[src/rtl/reg_cmd_assembler_if.sv]
`default_nettype none
// ============================================================================
// Module   : reg_cmd_assembler_if
// Brief    : Byte-stream input and register-command output bundle for
//            reg_cmd_assembler. The master drives the SPI byte side, the
//            slave (the assembler) drives the command and status side.
// Revision : 1.0  initial release
// ============================================================================
interface reg_cmd_assembler_if;
  logic        spi_cs_n;
  logic [7:0]  rx_byte;
  logic        rx_byte_valid;
  logic [7:0]  reg_addr;
  logic [16:0] reg_data;
  logic        reg_input_valid;
  logic        frame_err;
  logic [1:0]  err_code;
  logic        busy;

  modport master (
    output spi_cs_n, rx_byte, rx_byte_valid,
    input  reg_addr, reg_data, reg_input_valid, frame_err, err_code, busy
  );

  modport slave (
    input  spi_cs_n, rx_byte, rx_byte_valid,
    output reg_addr, reg_data, reg_input_valid, frame_err, err_code, busy
  );
endinterface
`default_nettype wire

[src/rtl/reg_cmd_assembler.sv]
`default_nettype none
// ============================================================================
// Module   : reg_cmd_assembler
// Brief    : Frames SPI receiver bytes into register commands (addr, 17-bit
//            data) with frame-length, inter-byte gap and optional checksum
//            validation. One single-cycle command pulse per good frame.
// Build    : define REG_CMD_CHECKSUM_EN for 5-byte frames whose last byte is
//            the XOR of bytes 0..3; undefined gives 4-byte frames.
// Revision : 1.0  initial release
// ============================================================================
module reg_cmd_assembler #(
  parameter int TIMEOUT_CYCLES = 4095
) (
  input wire                 sysClk,
  input wire                 sysRstN,
  reg_cmd_assembler_if.slave bus
);

`ifdef REG_CMD_CHECKSUM_EN
  typedef enum logic [2:0] {
    S_ADDR  = 3'd0,
    S_DLO   = 3'd1,
    S_DHI   = 3'd2,
    S_FLG   = 3'd3,
    S_CHK   = 3'd4,
    S_DRAIN = 3'd5
  } state_t;
`else
  typedef enum logic [2:0] {
    S_ADDR  = 3'd0,
    S_DLO   = 3'd1,
    S_DHI   = 3'd2,
    S_FLG   = 3'd3,
    S_DRAIN = 3'd5
  } state_t;
`endif

  localparam logic [11:0] TIMEOUT_VAL = 12'(TIMEOUT_CYCLES);

  state_t      state_q;
  logic [11:0] gap_q;
  logic [7:0]  addr_sh_q;
  logic [7:0]  data_lo_q;
  logic [7:0]  data_hi_q;
`ifdef REG_CMD_CHECKSUM_EN
  logic [7:0]  flags_q;
`endif
  logic [7:0]  reg_addr_q;
  logic [16:0] reg_data_q;
  logic        reg_valid_q;
  logic        frame_err_q;
  logic [1:0]  err_code_q;

  logic        accept;
  logic [11:0] gap_inc;

  assign accept  = bus.rx_byte_valid & ~bus.spi_cs_n;
  // Saturating next gap count; the frame is abandoned when this hits the limit.
  assign gap_inc = (gap_q == TIMEOUT_VAL) ? gap_q : gap_q + 12'd1;

  // Frame sequencer: byte capture, validation and registered command/status outputs.
  always_ff @(posedge sysClk or negedge sysRstN) begin
    if (!sysRstN) begin
      state_q     <= S_ADDR;
      gap_q       <= '0;
      addr_sh_q   <= '0;
      data_lo_q   <= '0;
      data_hi_q   <= '0;
`ifdef REG_CMD_CHECKSUM_EN
      flags_q     <= '0;
`endif
      reg_addr_q  <= '0;
      reg_data_q  <= '0;
      reg_valid_q <= 1'b0;
      frame_err_q <= 1'b0;
      err_code_q  <= 2'b00;
    end else begin
      reg_valid_q <= 1'b0;
      frame_err_q <= 1'b0;
      case (state_q)
        S_ADDR: begin
          if (accept) begin
            addr_sh_q <= bus.rx_byte;
            gap_q     <= '0;
            state_q   <= S_DLO;
          end
        end
        S_DRAIN: begin
          if (bus.spi_cs_n) state_q <= S_ADDR;
        end
        // Mid-frame states. Chip-select release takes priority over a
        // coinciding timeout: the frame is reported short.
        default: begin
          if (bus.spi_cs_n) begin
            frame_err_q <= 1'b1;
            err_code_q  <= 2'b01;
            gap_q       <= '0;
            state_q     <= S_ADDR;
          end else if (bus.rx_byte_valid) begin
            // An accepted byte always beats a timeout in the same cycle.
            gap_q <= '0;
            case (state_q)
              S_DLO: begin
                data_lo_q <= bus.rx_byte;
                state_q   <= S_DHI;
              end
              S_DHI: begin
                data_hi_q <= bus.rx_byte;
                state_q   <= S_FLG;
              end
`ifdef REG_CMD_CHECKSUM_EN
              S_FLG: begin
                flags_q <= bus.rx_byte;
                state_q <= S_CHK;
              end
              S_CHK: begin
                state_q <= S_DRAIN;
                if ((addr_sh_q ^ data_lo_q ^ data_hi_q ^ flags_q) == bus.rx_byte) begin
                  reg_addr_q  <= addr_sh_q;
                  reg_data_q  <= {flags_q[0], data_hi_q, data_lo_q};
                  reg_valid_q <= 1'b1;
                end else begin
                  frame_err_q <= 1'b1;
                  err_code_q  <= 2'b11;
                end
              end
`else
              S_FLG: begin
                reg_addr_q  <= addr_sh_q;
                reg_data_q  <= {bus.rx_byte[0], data_hi_q, data_lo_q};
                reg_valid_q <= 1'b1;
                state_q     <= S_DRAIN;
              end
`endif
              default: state_q <= S_ADDR;
            endcase
          end else begin
            gap_q <= gap_inc;
            if (gap_inc == TIMEOUT_VAL) begin
              frame_err_q <= 1'b1;
              err_code_q  <= 2'b10;
              state_q     <= S_DRAIN;
            end
          end
        end
      endcase
    end
  end

  assign bus.reg_addr        = reg_addr_q;
  assign bus.reg_data        = reg_data_q;
  assign bus.reg_input_valid = reg_valid_q;
  assign bus.frame_err       = frame_err_q;
  assign bus.err_code        = err_code_q;
  assign bus.busy            = (state_q != S_ADDR);

endmodule
`default_nettype wire

[src/flat_wrapper.sv]
// flat-port wrapper written by rule: the top's interface ports become plain ports
module reg_cmd_assembler_flat 
#(
  parameter int TIMEOUT_CYCLES = 4095
)
  (sysClk, sysRstN, bus_spi_cs_n, bus_rx_byte, bus_rx_byte_valid, bus_reg_addr, bus_reg_data, bus_reg_input_valid, bus_frame_err, bus_err_code, bus_busy);
  reg_cmd_assembler_if bus_i ();
  input wire sysClk;
  input wire sysRstN;
  input wire logic [$bits(bus_i.spi_cs_n)-1:0] bus_spi_cs_n;
  input wire logic [$bits(bus_i.rx_byte)-1:0] bus_rx_byte;
  input wire logic [$bits(bus_i.rx_byte_valid)-1:0] bus_rx_byte_valid;
  output wire logic [$bits(bus_i.reg_addr)-1:0] bus_reg_addr;
  output wire logic [$bits(bus_i.reg_data)-1:0] bus_reg_data;
  output wire logic [$bits(bus_i.reg_input_valid)-1:0] bus_reg_input_valid;
  output wire logic [$bits(bus_i.frame_err)-1:0] bus_frame_err;
  output wire logic [$bits(bus_i.err_code)-1:0] bus_err_code;
  output wire logic [$bits(bus_i.busy)-1:0] bus_busy;
  assign bus_i.spi_cs_n = bus_spi_cs_n;
  assign bus_i.rx_byte = bus_rx_byte;
  assign bus_i.rx_byte_valid = bus_rx_byte_valid;
  assign bus_reg_addr = bus_i.reg_addr;
  assign bus_reg_data = bus_i.reg_data;
  assign bus_reg_input_valid = bus_i.reg_input_valid;
  assign bus_frame_err = bus_i.frame_err;
  assign bus_err_code = bus_i.err_code;
  assign bus_busy = bus_i.busy;
  reg_cmd_assembler #(.TIMEOUT_CYCLES(TIMEOUT_CYCLES)) u_core (.sysClk(sysClk), .sysRstN(sysRstN), .bus(bus_i));
endmodule
[config.mk]
export PLATFORM = asap7
export DESIGN_NAME = reg_cmd_assembler_flat
export DESIGN_NICKNAME = d
export VERILOG_FILES = /design/src/rtl/reg_cmd_assembler_if.sv /design/src/rtl/reg_cmd_assembler.sv /design/src/flat_wrapper.sv
export SDC_FILE = /design/constraint.sdc
export NUM_CORES = 1
export LEC_CHECK = 0
export ABC_CLOCK_PERIOD_IN_PS = 800
export BUFFER_PORTS_ARGS = -buffer_cell BUFx2_ASAP7_75t_R
export CORE_UTILIZATION = 45
export CORNER = TC
export DETAILED_ROUTE_END_ITERATION = 10
export HOLD_SLACK_MARGIN = 12.0
export MAX_ROUTING_LAYER = M5
export PLACE_DENSITY_LB_ADDON = 0.2
export RECOVER_POWER = 50
export SETUP_SLACK_MARGIN = 30.0
export SLEW_MARGIN = 20
export SYNTH_ARGS = -nofsm -noshare
export SYNTH_HDL_FRONTEND = slang
export SYNTH_SLANG_ARGS = --single-unit
[constraint.sdc]
# times in ps, capacitances in fF
create_clock -name sysClk -period 800 [get_ports sysClk]
set_clock_uncertainty 20 [all_clocks]
set_input_delay 40 -clock sysClk [delete_from_list [all_inputs] [get_ports sysClk]]
set_output_delay 40 -clock sysClk [all_outputs]
set_load 0.5 [all_outputs]
==> metrics.yaml <==
irDropWorstVdd_mv: 1.74
fin_crit_sh_pct: 53.2
grt_use_m4_pct: 2.61
maxCapViolations: 0
dpl.hpwl_um: 551
synth_most_common_cell: "DFFASRHQNx1"
syn_inst: 312
grt_max_degree: 69
clkLatencyLatePin_ps: 65
cts-root-buf: "BUFx2"
start_util_pct: 46.6
die_height_um: 12.3
worst_ep_arrival_time_ps: 454
power.leakage_nw: 39.4
relSlewSlack_pct: 6.70
yosysTopAreaCellShare_pct: 53.9
first_pass_iters: 2
place_inst: 478
drc: 0
outcome: "finished clean"
globalRoutem2Util_pct: 16.6
wire_per_inst_um: 1.62
grt_setup_unrepaired: "false"
criticalPathCategory: "reg2reg"
core-area_sq_um: 102
nets: 466
ys_ff_latch: 68
track_usage_pct: 9.62
cellPowerDensity_mw_per_mm2: 4290
startpoint_type: "flop"
synthTopCellsByCount: "DFFASRHQNx1, OA21x2, NAND2x1, INVx1, AO21x1"
maxSlewViolCount: 0
ant_nets: 0
clk_pin_slew_worst_paths_ps: 37
h-tree-depth: 3
yosysWarnings: 1
synth_seq_area_share_pct: 53.9
num_rows: 37
critical_path_required_ps: 829
stdcell_count: 533
ys_types: 32
use_m3_pct: 14.6
fmax_mhz: 2350
worst-path-max-fanout: 26
place.gp.congestion: 0.521
synthArstFlopShare_pct: 100
worst_pin_slew_ps: 299
synthFlopType: "DFFASRHQNx1"
hold_depth: 6
die_x_um: 12.3
hold_violations: 0
drive_above_1_share_pct: 35.5
reg2reg_depth: 4
cts_buffers: 9
grt_pass1_vias: 2959
clockBufferDepth: 2
place_ws_ps: 383
grt_pass1_wl_mm: 1.42
cts_sinks: 68
cts_tree: "done"
dieArea_sq_um: 151
synth_top_area_cell: "DFFASRHQNx1"
tns_ps: 0
setup_viol: 0
numPortBuffers: 41
setup_ws_ps: 375
io_pins: 42
drt_first_iter_violations: 120
hp-class: "in2reg"
period_minus_slack_ps: 425
top_usage_layer: "M2"
synthTopCellsByArea: "DFFASRHQNx1, OA21x2, NAND2x1"
syn_area_per_cell_sq_um: 0.153
viasPerCell: 5.90
crit_path_end_kind: "flop"
diodes: 0
syn_area_sq_um: 47.8
area_growth_pct: 22.0
grt_overflow: 0
drt-total-wl_um: 864
vias: 3144
nFillCells: 581
ctsResizeCount: 0
state kept, by name, indices dropped and copies added, names as in the netlist:
name and flops:
u_core.addr_sh_q 8, u_core.data_lo_q 8, u_core.state_q 3, u_core.gap_q 12, u_core.bus.reg_data 17, u_core.bus.frame_err 1, u_core.bus.reg_addr 8, u_core.bus.err_code 2
u_core.bus.reg_input_valid 1, u_core.data_hi_q 8
cell families after synthesis:
kind of cell	Yosys count	synth area share, %
AOI/OAI and AO/OA	94	20.6
and+or+nand+nor	89	17.2
DFF	68	53.9
buffers and inverters	57	7.26
xor gates and xnor gates	3	1.01
other	1	0.0915
final timing paths:
path	end	from	slack, ps
min in group asynchronous	u_core.bus.reg_input_valid$_DFF_PN0_	sysRstN	58
worst max register to register	u_core.bus.reg_data[6]$_DFFE_PN0P_	u_core.state_q[1]$_DFFE_PN0P_	375
max in group asynchronous	u_core.state_q[0]$_DFFE_PN0P_	sysRstN	638
worst max-delay path	u_core.bus.reg_data[6]$_DFFE_PN0P_	u_core.state_q[1]$_DFFE_PN0P_	375
worst min register to register	u_core.bus.reg_data[2]$_DFFE_PN0P_	u_core.data_lo_q[2]$_DFFE_PN0P_	43
worst min-delay path	u_core.state_q[2]$_DFFE_PN0P_	bus_spi_cs_n	25
layout by cell type, fill, tap and decap left out, drive strengths merged, types with 4 or more instances in the layout:
cell / netlist / final
DFFASRHQN: 68 / 68
OAI21: 9 / 9
NAND2: 49 / 49
OA21: 52 / 52
NOR2: 15 / 15
AO32: 4 / 4
OR4: 6 / 6
OR3: 7 / 7
INV: 39 / 45
BUF: 18 / 92
AO21: 21 / 21
TIEHI: 1 / 68
power by group:
| part | internal, W | switching (W) |
|---|---|---|
| sequential | 0.000109 | 0.0000155 |
| clock | 0.0000159 | 0.0000383 |
| combinational | 0.0000417 | 0.0000300 |
| total | 0.000167 | 0.0000838 |
routing by layer:
| layer | wire [um] | part of all wire, % |
|---|---|---|
| M2 | 342 | 40 |
| M3 | 434 | 50 |
| M4 | 58 | 6.7 |
| M7 | 0 | 0 |
| M6 | 0 | 0 |
| M5 | 29 | 3.4 |
worst max-delay path: stages (launching register included):
cell         delay (ps)
DFFASRHQNx1         103
INVx1                31
AND5x1              134
BUFx3                75
OA21x2               36
cell type report:
| type | count | area [sq um] | share of cell area [%] |
|---|---|---|---|
| tie | 68 | 2.97 | 5.10 |
| tap | 74 | 2.16 | 3.70 |
| multi-input combinational | 186 | 18.5 | 31.7 |
| clock inverter | 6 | 0.481 | 0.825 |
| clock buffer | 10 | 0.729 | 1.25 |
| sequential | 68 | 25.8 | 44.2 |
| timing repair buffer | 82 | 5.99 | 10.3 |
| inverter | 39 | 1.71 | 2.92 |
stage by stage:
step	hold WS, ps	power, W	area, sq um	utilization (%)
floorplan	-1.16	0.000176	50.7	-
global placement	46.4	0.000192	54.3	53.0
detailed placement	47.1	0.000193	54.3	53.0
CTS	19.1	0.000252	58.3	56.9
global route	20.2	0.000261	58.3	56.9
finish	25.3	0.000250	58.3	56.9
timing repair:
| item | 4_1_cts | 5_1_grt |
|---|---|---|
| hold endpoints to repair | 102 | 8 |
| setup buffers | 0 | 0 |
| hold buffers | 38 | 1 |
(Power assumes the default switching activity.)
